File: src/rtl/multu_sequencer_if.sv
// Bundle of decoder-driven controls and HI/LO-side results for the MULTU sequencer.
interface multu_sequencer_if #(
   parameter int unsigned WIDTH = 32
);
   logic             start;
   logic [WIDTH-1:0] srca;
   logic [WIDTH-1:0] srcb;
   logic             rd_hi;
   logic             rd_lo;
   logic             wr_hi;
   logic             wr_lo;
   logic [WIDTH-1:0] wdata;
   logic [WIDTH-1:0] hi;
   logic [WIDTH-1:0] lo;
   logic             busy;
   logic             done;
   logic             stall;

   // Decoder / pipeline side
   modport master (
      output start, srca, srcb, rd_hi, rd_lo, wr_hi, wr_lo, wdata,
      input  hi, lo, busy, done, stall
   );

   // Sequencer side
   modport slave (
      input  start, srca, srcb, rd_hi, rd_lo, wr_hi, wr_lo, wdata,
      output hi, lo, busy, done, stall
   );
endinterface

File: src/rtl/multu_sequencer.sv
// Shift-add unsigned multiplier owning the architectural HI/LO pair.
// Consumes STEP multiplier bits per RUN cycle and commits the full product on the last one.
module multu_sequencer #(
   parameter int unsigned WIDTH = 32,
   parameter int unsigned STEP  = 1
) (
   input logic                clk,
   input logic                reset,
   multu_sequencer_if.slave   bus
);

   localparam int unsigned NCYC  = WIDTH / STEP;
   localparam int unsigned CNT_W = $clog2(NCYC + 1);

   localparam logic [1:0] IDLE = 2'd0;
   localparam logic [1:0] RUN  = 2'd1;
   localparam logic [1:0] DONE = 2'd2;

   logic [1:0]         state_q, state_d;
   logic [WIDTH-1:0]   mcand_q, mcand_d;
   logic [WIDTH-1:0]   mplier_q, mplier_d;
   logic [2*WIDTH-1:0] acc_q, acc_d;
   logic [CNT_W-1:0]   cnt_q, cnt_d;
   logic [WIDTH-1:0]   hi_q, hi_d;
   logic [WIDTH-1:0]   lo_q, lo_d;

   logic [2*WIDTH-1:0] pp;
   logic [2*WIDTH-1:0] acc_sum;
   int unsigned        shamt;

   // Partial product of this RUN cycle, placed at the offset of the bits already consumed
   always_comb begin
      pp      = {{WIDTH{1'b0}}, mcand_q} * {{(2*WIDTH-STEP){1'b0}}, mplier_q[STEP-1:0]};
      shamt   = STEP * (NCYC - 32'(cnt_q));
      acc_sum = acc_q + (pp << shamt);
   end

   // Next-state: IDLE and DONE decode identically; start outranks MTHI/MTLO
   always_comb begin
      state_d  = state_q;
      mcand_d  = mcand_q;
      mplier_d = mplier_q;
      acc_d    = acc_q;
      cnt_d    = cnt_q;
      hi_d     = hi_q;
      lo_d     = lo_q;
      case (state_q)
         RUN: begin
            acc_d    = acc_sum;
            mplier_d = mplier_q >> STEP;
            cnt_d    = cnt_q - CNT_W'(1);
            if (cnt_q == CNT_W'(1)) begin
               hi_d    = acc_sum[2*WIDTH-1:WIDTH];
               lo_d    = acc_sum[WIDTH-1:0];
               state_d = DONE;
            end
         end
         default: begin
            if (bus.start) begin
               mcand_d  = bus.srca;
               mplier_d = bus.srcb;
               acc_d    = '0;
               cnt_d    = CNT_W'(NCYC);
               state_d  = RUN;
            end else begin
               state_d = IDLE;
               if (bus.wr_hi) hi_d = bus.wdata;
               if (bus.wr_lo) lo_d = bus.wdata;
            end
         end
      endcase
   end

   // State registers; reset aborts a running multiply without committing
   always_ff @(posedge clk) begin
      if (reset) begin
         state_q  <= IDLE;
         mcand_q  <= '0;
         mplier_q <= '0;
         acc_q    <= '0;
         cnt_q    <= '0;
         hi_q     <= '0;
         lo_q     <= '0;
      end else begin
         state_q  <= state_d;
         mcand_q  <= mcand_d;
         mplier_q <= mplier_d;
         acc_q    <= acc_d;
         cnt_q    <= cnt_d;
         hi_q     <= hi_d;
         lo_q     <= lo_d;
      end
   end

   assign bus.hi    = hi_q;
   assign bus.lo    = lo_q;
   assign bus.busy  = (state_q == RUN);
   assign bus.done  = (state_q == DONE);
   // Any HI/LO access or new MULTU must wait for the running product
   assign bus.stall = bus.busy & (bus.start | bus.rd_hi | bus.rd_lo | bus.wr_hi | bus.wr_lo);

endmodule

File: src/flat_wrapper.sv
// flat-port wrapper written by rule: the top's interface ports become plain ports
module multu_sequencer_flat 
#(
   parameter int unsigned WIDTH = 32,
   parameter int unsigned STEP  = 1
)
  (clk, reset, bus_start, bus_srca, bus_srcb, bus_rd_hi, bus_rd_lo, bus_wr_hi, bus_wr_lo, bus_wdata, bus_hi, bus_lo, bus_busy, bus_done, bus_stall);
  multu_sequencer_if #(.WIDTH(WIDTH)) bus_i ();
  input logic clk;
  input logic reset;
  input wire logic [$bits(bus_i.start)-1:0] bus_start;
  input wire logic [$bits(bus_i.srca)-1:0] bus_srca;
  input wire logic [$bits(bus_i.srcb)-1:0] bus_srcb;
  input wire logic [$bits(bus_i.rd_hi)-1:0] bus_rd_hi;
  input wire logic [$bits(bus_i.rd_lo)-1:0] bus_rd_lo;
  input wire logic [$bits(bus_i.wr_hi)-1:0] bus_wr_hi;
  input wire logic [$bits(bus_i.wr_lo)-1:0] bus_wr_lo;
  input wire logic [$bits(bus_i.wdata)-1:0] bus_wdata;
  output wire logic [$bits(bus_i.hi)-1:0] bus_hi;
  output wire logic [$bits(bus_i.lo)-1:0] bus_lo;
  output wire logic [$bits(bus_i.busy)-1:0] bus_busy;
  output wire logic [$bits(bus_i.done)-1:0] bus_done;
  output wire logic [$bits(bus_i.stall)-1:0] bus_stall;
  assign bus_i.start = bus_start;
  assign bus_i.srca = bus_srca;
  assign bus_i.srcb = bus_srcb;
  assign bus_i.rd_hi = bus_rd_hi;
  assign bus_i.rd_lo = bus_rd_lo;
  assign bus_i.wr_hi = bus_wr_hi;
  assign bus_i.wr_lo = bus_wr_lo;
  assign bus_i.wdata = bus_wdata;
  assign bus_hi = bus_i.hi;
  assign bus_lo = bus_i.lo;
  assign bus_busy = bus_i.busy;
  assign bus_done = bus_i.done;
  assign bus_stall = bus_i.stall;
  multu_sequencer #(.WIDTH(WIDTH), .STEP(STEP)) u_core (.clk(clk), .reset(reset), .bus(bus_i));
endmodule
File: config.mk
export PLATFORM = ihp-sg13g2
export DESIGN_NAME = multu_sequencer_flat
export DESIGN_NICKNAME = d
export VERILOG_FILES = /design/src/rtl/multu_sequencer_if.sv /design/src/rtl/multu_sequencer.sv /design/src/flat_wrapper.sv
export SDC_FILE = /design/constraint.sdc
export NUM_CORES = 1
export LEC_CHECK = 0
export BUFFER_PORTS_ARGS = -buffer_cell sg13g2_buf_2
export CAP_MARGIN = 20
export CORE_MARGIN = 20
export CORE_UTILIZATION = 40
export CTS_BUF_LIST = sg13g2_buf_16
export DETAILED_ROUTE_END_ITERATION = 10
export GPL_TIMING_DRIVEN = 0
export HOLD_SLACK_MARGIN = 0.08
export PLACE_DENSITY = 0.62
export SETUP_SLACK_MARGIN = 0.3
export SLEW_MARGIN = 10
export SYNTH_ARGS = -nofsm -noshare
export SYNTH_HDL_FRONTEND = slang
export SYNTH_SLANG_ARGS = --single-unit
File: constraint.sdc
create_clock -name clk -period 4.4 [get_ports clk]
set_input_delay 0.22 -clock clk [delete_from_list [all_inputs] [get_ports clk]]
set_output_delay 0.22 -clock clk [all_outputs]
set_load 0.02 [all_outputs]
# Word-level counts from Yosys, hierarchy flattened
# Cells that the tools add are included.
[op_classes]
reduce_logical = 7
n_mul = 1
n_bitwise = 6
shift = 1
n_eq_ne = 5
muxes = 17
n_addsub = 3
[ops]
columns = ["cell", "count"]
rows = [
  ["two-way mux 32 bit", 8],
  ["two-way mux 64 bit", 2],
  ["adder 64 bit", 1],
  ["<< shifter 33 x 32 -> 64 bit", 1],
  ["two-way mux 31 bit", 2],
  ["multiplier 32 x 1 -> 33 bit", 1],
  ["two-way mux 6 bit", 2],
  ["subtractor 6 x 6 -> 7 bit, first input constant", 1],
  ["equality test 6 x 1 -> 1 bit, second input constant", 1],
  ["AND reduction 3 bit", 2],
  ["nonzero test 2 bit", 3],
  ["subtractor 6 x 1 -> 6 bit, second input constant", 1],
  ["two-way mux 2 bit", 2],
  ["OR 1 bit", 4],
  ["equality test 2 x 1 -> 1 bit, second input constant", 1],
  ["equality test 2 bit, second input constant", 1],
  ["!= test 2 x 1 -> 1 bit, second input constant", 1],
  ["!= test 2 bit, second input constant", 1],
  ["AND reduction 2 bit", 1],
  ["OR reduction 2 bit", 1],
  ["AND 1 bit", 1],
  ["two-way mux 1 bit", 1],
  ["NOT 1 bit", 1],
]
[totals]
elab_cells = 48
input_bits = 103
reg_bits = 200
out_inout_bits = 67

# Depth between registers and ports, before layout
# Gate-level depths: netlist (run 1).
[depth]
depth_word = 5
mapped_depth = 32
ltp_nobuf = 22

# Worst setup path before layout (run 1)
# OpenSTA, ideal clock, no wires.
[synth_timing]
path_type = "reg-to-reg"
startpoint = "register u_core.cnt_q[1]"
endpoint = "register u_core.hi_q[28] (netlist: u_core.bus.hi[28])"
period_less_slack_ns = 3.493
path_buffers = 7
t_arrival_ns = 3.368
setup_slack_ns = 0.907
t_required_ns = 4.276
path_stages_with_launch = 30
setup_time_ns = 0.124
cell_sequence = "dfrbpq_1 -> buf_16 -> o21ai_1 -> buf_8 -> and2_1 -> buf_4 -> mux2_1 -> mux4_1 -> buf_4 -> a221oi_1 -> xnor2_1 -> nand4_1 -> or4_1 -> buf_1 -> nor3_1 -> a22oi_1 -> nand3_1 -> o21ai_1 -> buf_4 -> o21ai_1 -> a21oi_1 -> o21ai_1 -> buf_4 -> a21o_1 -> a21oi_2 -> xnor2_1 -> xor2_1 -> o21ai_1 -> nand2_2 -> a21oi_2"
[synth_between]
elab_chain_len = 5
word_cells_on_any_way = 8
classes_between = "2 x add/sub; 2 x eq/ne; 1 x shift; 2 x mux; 1 x reduce/logical"
[synth_lines]
columns = ["element", "line_no", "text"]
rows = [
  ["start, declared", "multu_sequencer.sv:23", "logic [CNT_W-1:0] cnt_q, cnt_d;"],
  ["start signal, assigned", "multu_sequencer.sv:89", "cnt_q <= cnt_d;"],
  ["subtractor 6 x 6 -> 7 bit", "multu_sequencer.sv:34", "shamt = STEP * (NCYC - 32'(cnt_q));"],
  ["<< shifter 33 x 32 -> 64 bit", "multu_sequencer.sv:35", "acc_sum = acc_q + (pp << shamt);"],
  ["adder 64 bit", "multu_sequencer.sv:35", ""],
  ["two-way mux 32 bit", "multu_sequencer.sv:52", "if (cnt_q == CNT_W'(1)) begin"],
  ["two-way mux 32 bit", "multu_sequencer.sv:47", "case (state_q)"],
  ["end signal, assigned", "multu_sequencer.sv:90", "hi_q <= hi_d;"],
  ["end, declared", "multu_sequencer.sv:24", "logic [WIDTH-1:0] hi_q, hi_d;"],
]
# Several ways; a longest one is shown, not always the timed one. The select of a mux whose other input is x is not followed.
# A chain may end at the register's enable or synchronous reset.

# Worst setup path after layout (run 1)
[layout_timing]
startpoint = "register u_core.cnt_q[0]"
endpoint = "register u_core.hi_q[11] (netlist: u_core.bus.hi[11])"
# The elaborated chain is that of the path after synthesis.

==> results of run 1 <==
[cell type report]
type / count / area (µm²) / area share, %
Clock inverter: 8 / 43.5 / 0.100
Clock buffer: 49 / 2220 / 5.13
Multi-Input combinational cell: 1871 / 19700 / 45.4
Timing Repair Buffer: 613 / 6320 / 14.6
Buffer: 323 / 3450 / 7.95
Inverter: 67 / 368 / 0.849
Sequential cell: 200 / 9800 / 22.6
Tie cell: 200 / 1450 / 3.35
[worst max-delay path, delay by kind of cell (launching register included)]
family / cells / cell delay (ns)
XOR/XNOR: 2 / 0.23
AND/OR/NAND/NOR: 5 / 0.39
AO/OA/AOI/OAI: 4 / 0.47
flip-flops: 1 / 0.18
buffers and inverters: 42 / 3.16
[worst min-delay path by stage]
stage | slack [ns] | cells past startpoint | endpoint
after floorplan | 0.28 | 2 | u_core.acc_q[23]
after global placement | 0.29 | 2 | u_core.bus.hi[3]
after detailed placement | 0.29 | 2 | u_core.bus.hi[28]
after CTS | 0.08 | 3 | u_core.bus.hi[22]
after global routing | 0.08 | 4 | u_core.mplier_q[29]
final | 0.16 | 3 | u_core.bus.hi[22]
[synth_stat cells, types with 44 or more instances]
master / n
nand3_1: 83
nand2b_1: 45
dfrbpq_1: 200
a21oi_1: 269
a221oi_1: 45
nand2_1: 310
a22oi_1: 46
and2_1: 50
buf_2: 44
mux2_1: 67
nor2_1: 251
o21ai_1: 171
a21o_1: 74
xnor2_1: 84
inv_1: 66
buf_1: 225
nor3_1: 85
[flip-flops by register name, indices dropped and copies added, names as in the netlist]
| name | flops |
|---|---|
| u_core.bus.lo | 32 |
| u_core.mcand_q | 32 |
| u_core.bus.hi | 32 |
| u_core.mplier_q | 32 |
| u_core.acc_q | 64 |
| u_core.state_q | 2 |
| u_core.cnt_q | 6 |
[metal layers]
metal   vias to the layer above  share of wire (%)
Metal5                        -                1.7
Metal4                      131                 11
Metal3                     1487                 46
Metal2                    10029                 41
Metal1                    10160                  -
[kinds of logic after synthesis]
family                    after synthesis  share of synthesized area [%]
AOI/OAI and AO/OA                     614                           19.1
xor gates and xnor gates              119                           5.30
buffers and inverters                 390                           10.7
DFF                                   200                           30.1
muxes                                  96                           7.12
other                                   1                         0.0223
and+or+nand+nor                      1042                           27.7
[power groups by stage]
stage	registers [mW]	logic (mW)	clock network (mW)
after floorplan	2.67	1.03	0
after global placement	2.66	1.50	0
after detailed placement	2.66	1.61	0
after CTS	2.64	1.83	2.33
after global routing	2.65	2.11	2.41
final	2.64	2.01	2.32
[repair_timing]
action                                  CTS  global route
hold buffers                             33             6
pin swaps                                72            53
endpoints found under the setup margin   94            63
hold endpoints to repair                 36             6
gates resized for setup                 171           130
setup buffers                           180            81
[through the flow]
step                      utilization (%)  TNS [ns]  area (µm²)  hold WS [ns]  power [mW]
after floorplan                         -         0       34000         0.278        3.70
after global placement               44.6   -0.0160       35500         0.287        4.16
after detailed placement             45.9    -28.85       36600         0.292        4.27
after CTS                            52.4         0       41800        0.0808        6.79
after global routing                 54.4     -5.58       43400        0.0801        7.17
final                                54.4    -0.811       43400         0.159        6.97
==> metrics.yaml, run 1 <==
global_routing:
  grt_pass1_vias: 20660
  grt-busiest-layer: "Metal2"
  grt_use_metal4_pct: 2.21
  gr-usage-metal2_pct: 29.5
  overflow: 0
  gr-usage-metal3_pct: 23.4
  grt_start_max_net_pins: 17
  antenna_found_initial: 0
  grt_pass1_wl_um: 162000
  grt.total_usage_pct: 13.7
setup_path:
  endpoint: "u_core.bus.hi[11]"
  critPathMaxFanout: 8
  cpPeakStageDelay_ns: 0.20
  crit_slowest_cell: "a221oi_1"
  worst_r2r_endpoint: "u_core.bus.hi[11]"
  critical_path_class: "flop to flop"
  worstPathRequired_ns: 4.58
  cp_common_cell: "buf_1"
  endpoint_kind: "flop"
  worstRegToRegCells: 53
  cp.arrival_ns: 4.77
  startpoint_type: "flop"
  r2r-start: "u_core.cnt_q[0]"
  rrSetupSlack_ns: -0.19
  crit_start: "u_core.cnt_q[0]"
timing:
  layout_worst_path_cycle_share_pct: 104
  finClkSkew_ns: 0.0238
  tightest_slew_ns: 0.491
  slew_violations: 0
  rsz0062_at_grt: "true"
  slew_headroom_pct: 80.4
  setup_viol: 9
  fmax_mhz: 218
  drv_fanout: 1
  fin_ws_ns: -0.192
  hold_viol_final: 0
  finalCriticalPeriod_ns: 4.59
cells_and_area:
  fill_cells: 4583
  diodes: 0
  area_delta_synth_final_pct: 33.0
  layout_common_cells: "buf_1 (499), buf_2 (288), nand2_1 (287), nor2_1 (240), a21oi_1 (238)"
  drive_above_1_share_pct: 16.9
  stdcell_count: 3331
  nNetsFinal: 3428
  final_common_cell: "buf_1"
job:
  drv_cap: 0
routing:
  firstDrtPassIters: 7
  drtIter0Drc: 1865
  dr_wl_metal3_um: 53700
  wire_per_inst_um: 34.7
  antenna_left: 0
  wl_metal2_um: 47700
  drc: 0
  drt-total-wl_um: 116000
  dr_total_vias: 21807
  viasPerCell: 6.55
  wl_metal4_um: 12300
floorplan:
  ios: 170
  initial_utilization_pct: 40.9
  die_w_um: 325
  tap_cells: 0
  die_h_um: 325
  dieArea_um2: 106000
  placementRows: 74
  core_um2: 79800
power_and_ir_drop:
  p_sw_mw: 1.88
  leakagePower_nw: 2560
  clock_power_share_pct: 33.2
  p_seq_share_pct: 37.9
  irDropWorstVdd_v: 0.00301
  p_int_mw: 5.08
  switching_share_pct: 27.0
  combPwrFrac_pct: 28.9
  power_density_nw_per_um2: 161
clock_tree:
  cts_inserted_buffers: 49
  cts_tree: "built"
  h-tree-depth: 5
  ctsLongestPathBuffers: 3
  clkLatencyLatePin_ns: 0.32
  cts_root_buf: "buf_16"
  path_clk_slew_ns: 0.02
  clock-sinks: 200
run_status:
  outcome: "finished, violations left"
  violations: "fanout limit, setup timing"
logic_synthesis:
  syn_inst: 2462
  synth_top_area_cell: "dfrbpq_1"
  synth_seq_area_share_pct: 30.1
  synthDistinctLibCells: 40
  yosysWarnings: 1
  synth_top_area_share_pct: 30.1
  synth.cell_area_um2: 32600
  synth_area_leaders: "dfrbpq_1 (30%), a21oi_1 (7.5%), nand2_1 (6.9%)"
  synth_seq_cells: 200
  syn_avg_cell_area_um2: 13.2
  ys.flop_type: "dfrbpq_1"
placed_design:
  routabilityCongestion: 0.622
  dp_slack_ns: -0.918
  port_buffers: 167
  dpl.cell_count: 2974
  hpwl_um: 92100
min_path:
  min_from: "bus_wdata[22]"
  holdCritPathClass: "input pin to flop"
Power figures use the tool's default switching activity.
==> run 2: changes to the inputs <==
--- a/config.mk
+++ b/config.mk
@@ -14,6 +14,7 @@
 export GPL_TIMING_DRIVEN = 0
 export HOLD_SLACK_MARGIN = 0.08
 export PLACE_DENSITY = 0.62
+export REMOVE_ABC_BUFFERS = 1
 export SETUP_SLACK_MARGIN = 0.3
 export SLEW_MARGIN = 10
 export SYNTH_ARGS = -nofsm -noshare
==> run 2 against run 1 <==
- the flow finishes with violations (fanout limit)
- via count shrank 6.0%
- combinational power fell by 11%
- clock-buffer cell count is the same
- register-to-register slack better by 0.20 ns
- first-iteration DRC count fell by 7.3%
- non-clock buffer count is 211 lower
- design area decreased by 5.3%
==> metrics.yaml, run 2 (synthesis results as in run 1) <==
placed_design:
  routabilityCongestion: 0.573  # -7.9%
  dpl-instance-area_um2: 34200  # -6.7%
  port_buffers: 169  # +1.2%
  dp_slack_ns: -1.41  # -0.491 ns
  hpwl_um: 76200  # -17%
  dpl.cell_count: 2744  # -7.7%
routing:
  antenna_left: 0  # unchanged
  dr_wl_metal3_um: 43300  # -19%
  drt-total-wl_um: 99800  # -14%
  drc: 0  # unchanged
  wl_metal4_um: 10800  # -12%
  wire_per_inst_um: 32.0  # -7.9%
  dr_total_vias: 20495  # -6.0%
  firstDrtPassIters: 7  # unchanged
  drtIter0Drc: 1729  # -7.3%
  viasPerCell: 6.57  # +0.34%
  wl_metal2_um: 44800  # -6.2%
cells_and_area:
  nNetsFinal: 3217  # -6.2%
  final_common_cell: "buf_1"
  drive_above_1_share_pct: 16.0  # -0.88 points
  area_delta_synth_final_pct: 26.0
  stdcell_count: 3120  # -6.3%
  regMostFlops: "u_core.acc_q"
  final_cell_area_um2: 41100  # -5.3%
  layout_common_cells: "buf_1 (354), nand2_1 (297), buf_2 (247), a21oi_1 (241), nor2_1 (234)"
  fill_cells: 4655  # +1.6%
  utilization_pct: 51.5  # -2.9 points
  largest_reg_flops: 64  # unchanged
  diodes: 0  # unchanged
floorplan:
  placementRows: 74  # unchanged
  die_w_um: 325  # unchanged
  initial_utilization_pct: 40.9  # unchanged
  tap_cells: 0  # unchanged
  dieArea_um2: 106000  # unchanged
  die_h_um: 325  # unchanged
  ios: 170  # unchanged
  core_um2: 79800  # unchanged
min_path:
  holdCritPathClass: "input pin to flop"
  hold_path_depth: 3  # unchanged
  min_from: "bus_wdata[29]"
  min_to: "u_core.bus.lo[29]"
clock_tree:
  ctsLongestPathBuffers: 3  # unchanged
  clkLatencyLatePin_ns: 0.31  # about the same
  cts_tree: "built"
  cts_inserted_buffers: 49  # unchanged
  clock-sinks: 200  # unchanged
  h-tree-depth: 5  # unchanged
  cts_root_buf: "buf_16"
  path_clk_slew_ns: 0.02  # about the same
timing:
  holdWs_ns: 0.137  # -0.0216 ns
  layout_worst_path_cycle_share_pct: 99.8  # -4.6 points
  slew_violations: 0  # unchanged
  finalCriticalPeriod_ns: 4.39  # -0.202 ns
  fin_ws_ns: 0.0107  # +0.202 ns
  hold_viol_final: 0  # unchanged
  drv_fanout: 1  # unchanged
  rsz0062_at_grt: "true"
  fmax_mhz: 228  # +4.6%
  slew_headroom_pct: 62.4  # -18 points
  tightest_slew_ns: 0.944  # +0.452 ns
  setup_viol: 0  # -9
  setup_tns_ns: 0  # +0.811 ns
  finClkSkew_ns: 0.0134  # -0.0104 ns
setup_path:
  critical_path_class: "flop to flop"
  rrSetupSlack_ns: 0.01  # +0.20 ns
  cp.arrival_ns: 4.57  # -0.20 ns
  cpPeakStageDelay_ns: 0.30  # +0.10 ns
  cp_common_cell: "buf_8"
  worstPathRequired_ns: 4.58  # about the same
  worst_r2r_endpoint: "u_core.bus.hi[28]"
  cp_top_family: "compound AO/OA/AOI/OAI gates"
  r2r-start: "u_core.cnt_q[1]"
  crit_slowest_cell: "or4_1"
  worstRegToRegCells: 32  # -40%
  startpoint_type: "flop"
  endpoint_kind: "flop"
  critPathMaxFanout: 7  # -1
  cp_num_buf_inv: 10  # -76%
global_routing:
  grt_pass1_wl_um: 142000  # -12%
  grt.total_usage_pct: 11.7  # -2.1 points
  grt_start_max_net_pins: 17  # unchanged
  overflow: 0  # unchanged
  grt_pass1_vias: 19170  # -7.2%
  antenna_found_initial: 0  # unchanged
job:
  drv_cap: 0  # unchanged
power_and_ir_drop:
  power_mw: 6.77  # -2.9%
  leakagePower_nw: 2670  # +4.6%
  irDropWorstVdd_v: 0.0188  # +530%
  power_density_nw_per_um2: 165  # +2.6%
run_status:
  outcome: "finished, violations left"
  violations: "fanout limit"
run 2: cell types whose count changed in the layout (fill, tap and decap cells not counted), moves of 7 or more:
cell | previous run | this run
nand2_1 | 287 | 297
buf_4 | 34 | 25
buf_2 | 288 | 247
buf_16 | 77 | 60
nand2_2 | 28 | 18
buf_8 | 48 | 56
dlygate4sd3_1 | 39 | 32
buf_1 | 499 | 354
run 2: tightest hold or removal path, cell delays in order:
cell	delay, ns
buf_2	0.06
a21oi_1	0.06
a21oi_1	0.06
run 2: worst max-delay path by stage:
stage | start | end | slack [ns] | depth (start not counted)
after floorplan | u_core.cnt_q[0] | u_core.bus.hi[28] | -1.54 | 22
after global placement | u_core.state_q[1] | u_core.bus.hi[25] | -7.31 | 6
after detailed placement | u_core.cnt_q[0] | u_core.bus.hi[28] | -1.41 | 30
after CTS | u_core.cnt_q[0] | u_core.bus.hi[28] | 0.29 | 31
after global routing | u_core.cnt_q[1] | u_core.bus.hi[28] | -0.18 | 32
final | u_core.cnt_q[1] | u_core.bus.hi[28] | 0.01 | 32
run 2: power breakdown:
group          internal, mW  total [mW]  switching, mW
sequential             2.61        2.67         0.0623
clock                  1.62        2.32          0.696
combinational         0.772        1.78           1.01
run 2: cell type report:
cell class	count	area [µm²]	share of cell area, %
inverters	67	367	0.893
clock inverters	8	43.5	0.106
clock buffers	49	2220	5.41
tie cells	200	1450	3.53
flip-flops and latches	200	9800	23.9
multi-input cells	1871	19700	47.9
repair buffers	725	7520	18.3
run 2: per-layer routing:
layer / up-vias / track usage [%] / share of wire (%)
Metal5: - / 0.0704 / 0.87
Metal4: 98 / 1.92 / 11
Metal3: 1326 / 18.7 / 43
Metal2: 9347 / 27.0 / 45
Metal1: 9724 / - / -
run 2: timing repair:
item / 4_1_cts / 5_1_grt
endpoints found under the setup margin: 103 / 57
pin swaps: 73 / 100
resized for setup: 174 / 173
hold endpoints to repair: 32 / 0
setup buffers: 174 / 113
hold buffers: 32 / 0
==> run 3: changes to the inputs <==
==> constraint.sdc (replaced) <==
create_clock -name clk -period 4.92 [get_ports clk]
set_input_delay 0.246 -clock clk [delete_from_list [all_inputs] [get_ports clk]]
set_output_delay 0.246 -clock clk [all_outputs]
set_load 0.02 [all_outputs]
==> run 3 against run 2 <==
- core utilization fell by 3.5 points
- flip-flop and latch count did not move
- sequential share of layout area rose by 1.8 points
- die area did not move
- final cell count fell by 5.9%
- clock-buffer cell count did not move
- the run still ends with fanout limit unresolved
- power fell by 14%
- largest cell class unchanged
- largest power group unchanged
- sequential power fell by 11%
- critical endpoint is now u_core.bus.hi[30]
- design area fell by 6.9%
- clock skew rose by 0.025 ns
- register-to-register slack improved by 0.36 ns
==> metrics.yaml, run 3 (synthesis results as in run 1) <==
cells_and_area:
  layout_common_cells: "nand2_1 (309), a21oi_1 (266), nor2_1 (249), buf_1 (241), buf_2 (232)"
  diodes: 0  # unchanged
  nNetsFinal: 3033  # -5.7%
  largest_reg_flops: 64  # unchanged
  area_delta_synth_final_pct: 17.3
  final_common_cell: "nand2_1"
  drive_above_1_share_pct: 12.2  # -3.8 points
  regMostFlops: "u_core.acc_q"
  fill_cells: 4880  # +4.8%
global_routing:
  gr-usage-metal2_pct: 26.4  # -0.63 points
  grt-busiest-layer: "Metal2"
  grt_pass1_vias: 18530  # -3.3%
  overflow: 0  # unchanged
  grt_use_metal4_pct: 1.37  # -0.55 points
  antenna_found_initial: 1  # +1
  grt.total_usage_pct: 11.3  # -0.36 points
  grt_pass1_wl_um: 138000  # -3.2%
  gr-usage-metal3_pct: 18.3  # -0.37 points
  grt_start_max_net_pins: 17  # unchanged
power_and_ir_drop:
  power_density_nw_per_um2: 151  # -8.2%
  irDropWorstVdd_v: 0.00537  # -71%
  leakagePower_nw: 2780  # +3.9%
  power_mw: 5.79  # -14%
routing:
  drt-total-wl_um: 94100  # -5.6%
  dr_total_vias: 19240  # -6.1%
  drtIter0Drc: 1476  # -15%
  drc: 0  # unchanged
  viasPerCell: 6.55  # -0.24%
  firstDrtPassIters: 7  # unchanged
  antenna_left: 0  # unchanged
  wire_per_inst_um: 32.1  # +0.28%
setup_path:
  cpPeakStageDelay_ns: 0.30  # about the same
  endpoint_kind: "flop"
  r2r-start: "u_core.cnt_q[0]"
  cp_top_family: "buffers and inverters"
  worstPathRequired_ns: 5.13  # +0.55 ns
  critical_path_class: "flop to flop"
  worstRegToRegCells: 32  # unchanged
  worst_r2r_endpoint: "u_core.bus.hi[30]"
  rrSetupSlack_ns: 0.37  # +0.36 ns
  critPathMaxFanout: 8  # +1
  startpoint_type: "flop"
  cp_common_cell: "o21ai_1"
  crit_slowest_cell: "or4_1"
  cp_num_buf_inv: 10  # unchanged
  cp.arrival_ns: 4.76  # +0.19 ns
  cp.depth: 32  # unchanged
timing:
  fmax_mhz: 220  # -3.6%
  setup_tns_ns: 0  # unchanged
  finalCriticalPeriod_ns: 4.55  # +0.163 ns
  finClkSkew_ns: 0.0387  # +0.0253 ns
  tightest_slew_ns: 0.975  # +0.0316 ns
  holdWs_ns: 0.129  # -0.00814 ns
  layout_worst_path_cycle_share_pct: 92.5  # -7.2 points
  drv_fanout: 1  # unchanged
  hold_viol_final: 0  # unchanged
  setup_viol: 0  # unchanged
  slew_violations: 0  # unchanged
  slew_headroom_pct: 61.1  # -1.3 points
  rsz0062_at_grt: "true"
min_path:
  hold_path_depth: 3  # unchanged
  min_from: "bus_srca[9]"
  min_to: "u_core.mcand_q[9]"
  holdCritPathClass: "input pin to flop"
floorplan:
  die_w_um: 325  # unchanged
  core_um2: 79800  # unchanged
  ios: 170  # unchanged
  die_h_um: 325  # unchanged
  dieArea_um2: 106000  # unchanged
  placementRows: 74  # unchanged
  initial_utilization_pct: 40.9  # unchanged
  tap_cells: 0  # unchanged
job:
  drv_cap: 0  # unchanged
run_status:
  outcome: "finished, violations left"
  violations: "fanout limit"
clock_tree:
  cts_inserted_buffers: 49  # unchanged
  cts_root_buf: "buf_16"
  ctsLongestPathBuffers: 3  # unchanged
  clkLatencyLatePin_ns: 0.33  # +0.02 ns
  h-tree-depth: 5  # unchanged
  cts_tree: "built"
  path_clk_slew_ns: 0.02  # about the same
  clock-sinks: 200  # unchanged
placed_design:
  hpwl_um: 76200  # unchanged
  port_buffers: 169  # unchanged
  routabilityCongestion: 0.573  # unchanged
## run 3: changes by cell type in the layout (fill, tap and decap cells not counted), sizes merged
cell,previous run,this run
buf,742,552
dlygate4sd3,32,38
## run 3: cell type report
cell class / count / area [µm²] / share of cell area (%)
Clock buffer: 49 / 2220 / 5.81
Clock inverter: 8 / 43.5 / 0.114
Inverter: 67 / 367 / 0.959
Multi-Input combinational cell: 1871 / 19400 / 50.7
Sequential cell: 200 / 9800 / 25.6
Tie cell: 200 / 1450 / 3.80
Timing Repair Buffer: 541 / 4960 / 13.0
## run 3: worst max path at each step
stage	from	slack, ns	endpoint
2_1_floorplan	u_core.cnt_q[0]	-1.02	u_core.bus.hi[28]
3_3_place_gp	u_core.state_q[1]	-6.79	u_core.bus.hi[25]
3_5_place_dp	u_core.cnt_q[0]	-0.89	u_core.bus.hi[28]
4_1_cts	u_core.cnt_q[1]	0.28	u_core.bus.hi[28]
5_1_grt	u_core.cnt_q[3]	0.20	u_core.bus.hi[12]
6_report	u_core.cnt_q[0]	0.37	u_core.bus.hi[30]
## run 3: per-layer routing
metal | vias up | wire length, µm
Metal1 | 9355 | -
Metal3 | 990 | 42500
Metal5 | - | 279
Metal2 | 8878 | 43400
Metal4 | 17 | 7910
## run 3: what timing repair did
| action | 4_1_cts | 5_1_grt |
|---|---|---|
| setup endpoints to repair | 83 | 35 |
| resized for setup | 38 | 54 |
| hold buffers | 20 | 18 |
| pin swaps | 40 | 27 |
| endpoints found under the hold margin | 20 | 27 |
| setup buffers | 62 | 35 |
## run 3: stage by stage
step                      cells  area [µm²]  util (%)  worst slack [ns]
after floorplan            2338       30900         -             -1.02
after global placement     2507       32400      40.7             -6.79
after detailed placement   2744       34200      42.8            -0.888
after CTS                  2883       37400      46.9             0.284
after global routing       2936       38200      47.9             0.201
final                      2936       38200      47.9             0.367
## run 3: where the power goes
part	internal, mW	switching (mW)
clock	1.45	0.618
sequential	2.33	0.0532
combinational	0.506	0.828
total	4.29	1.50
## run 3: worst min-delay path, cell delays in order
cell	delay, ns
buf_2	0.06
nand2_1	0.03
a21oi_1	0.05
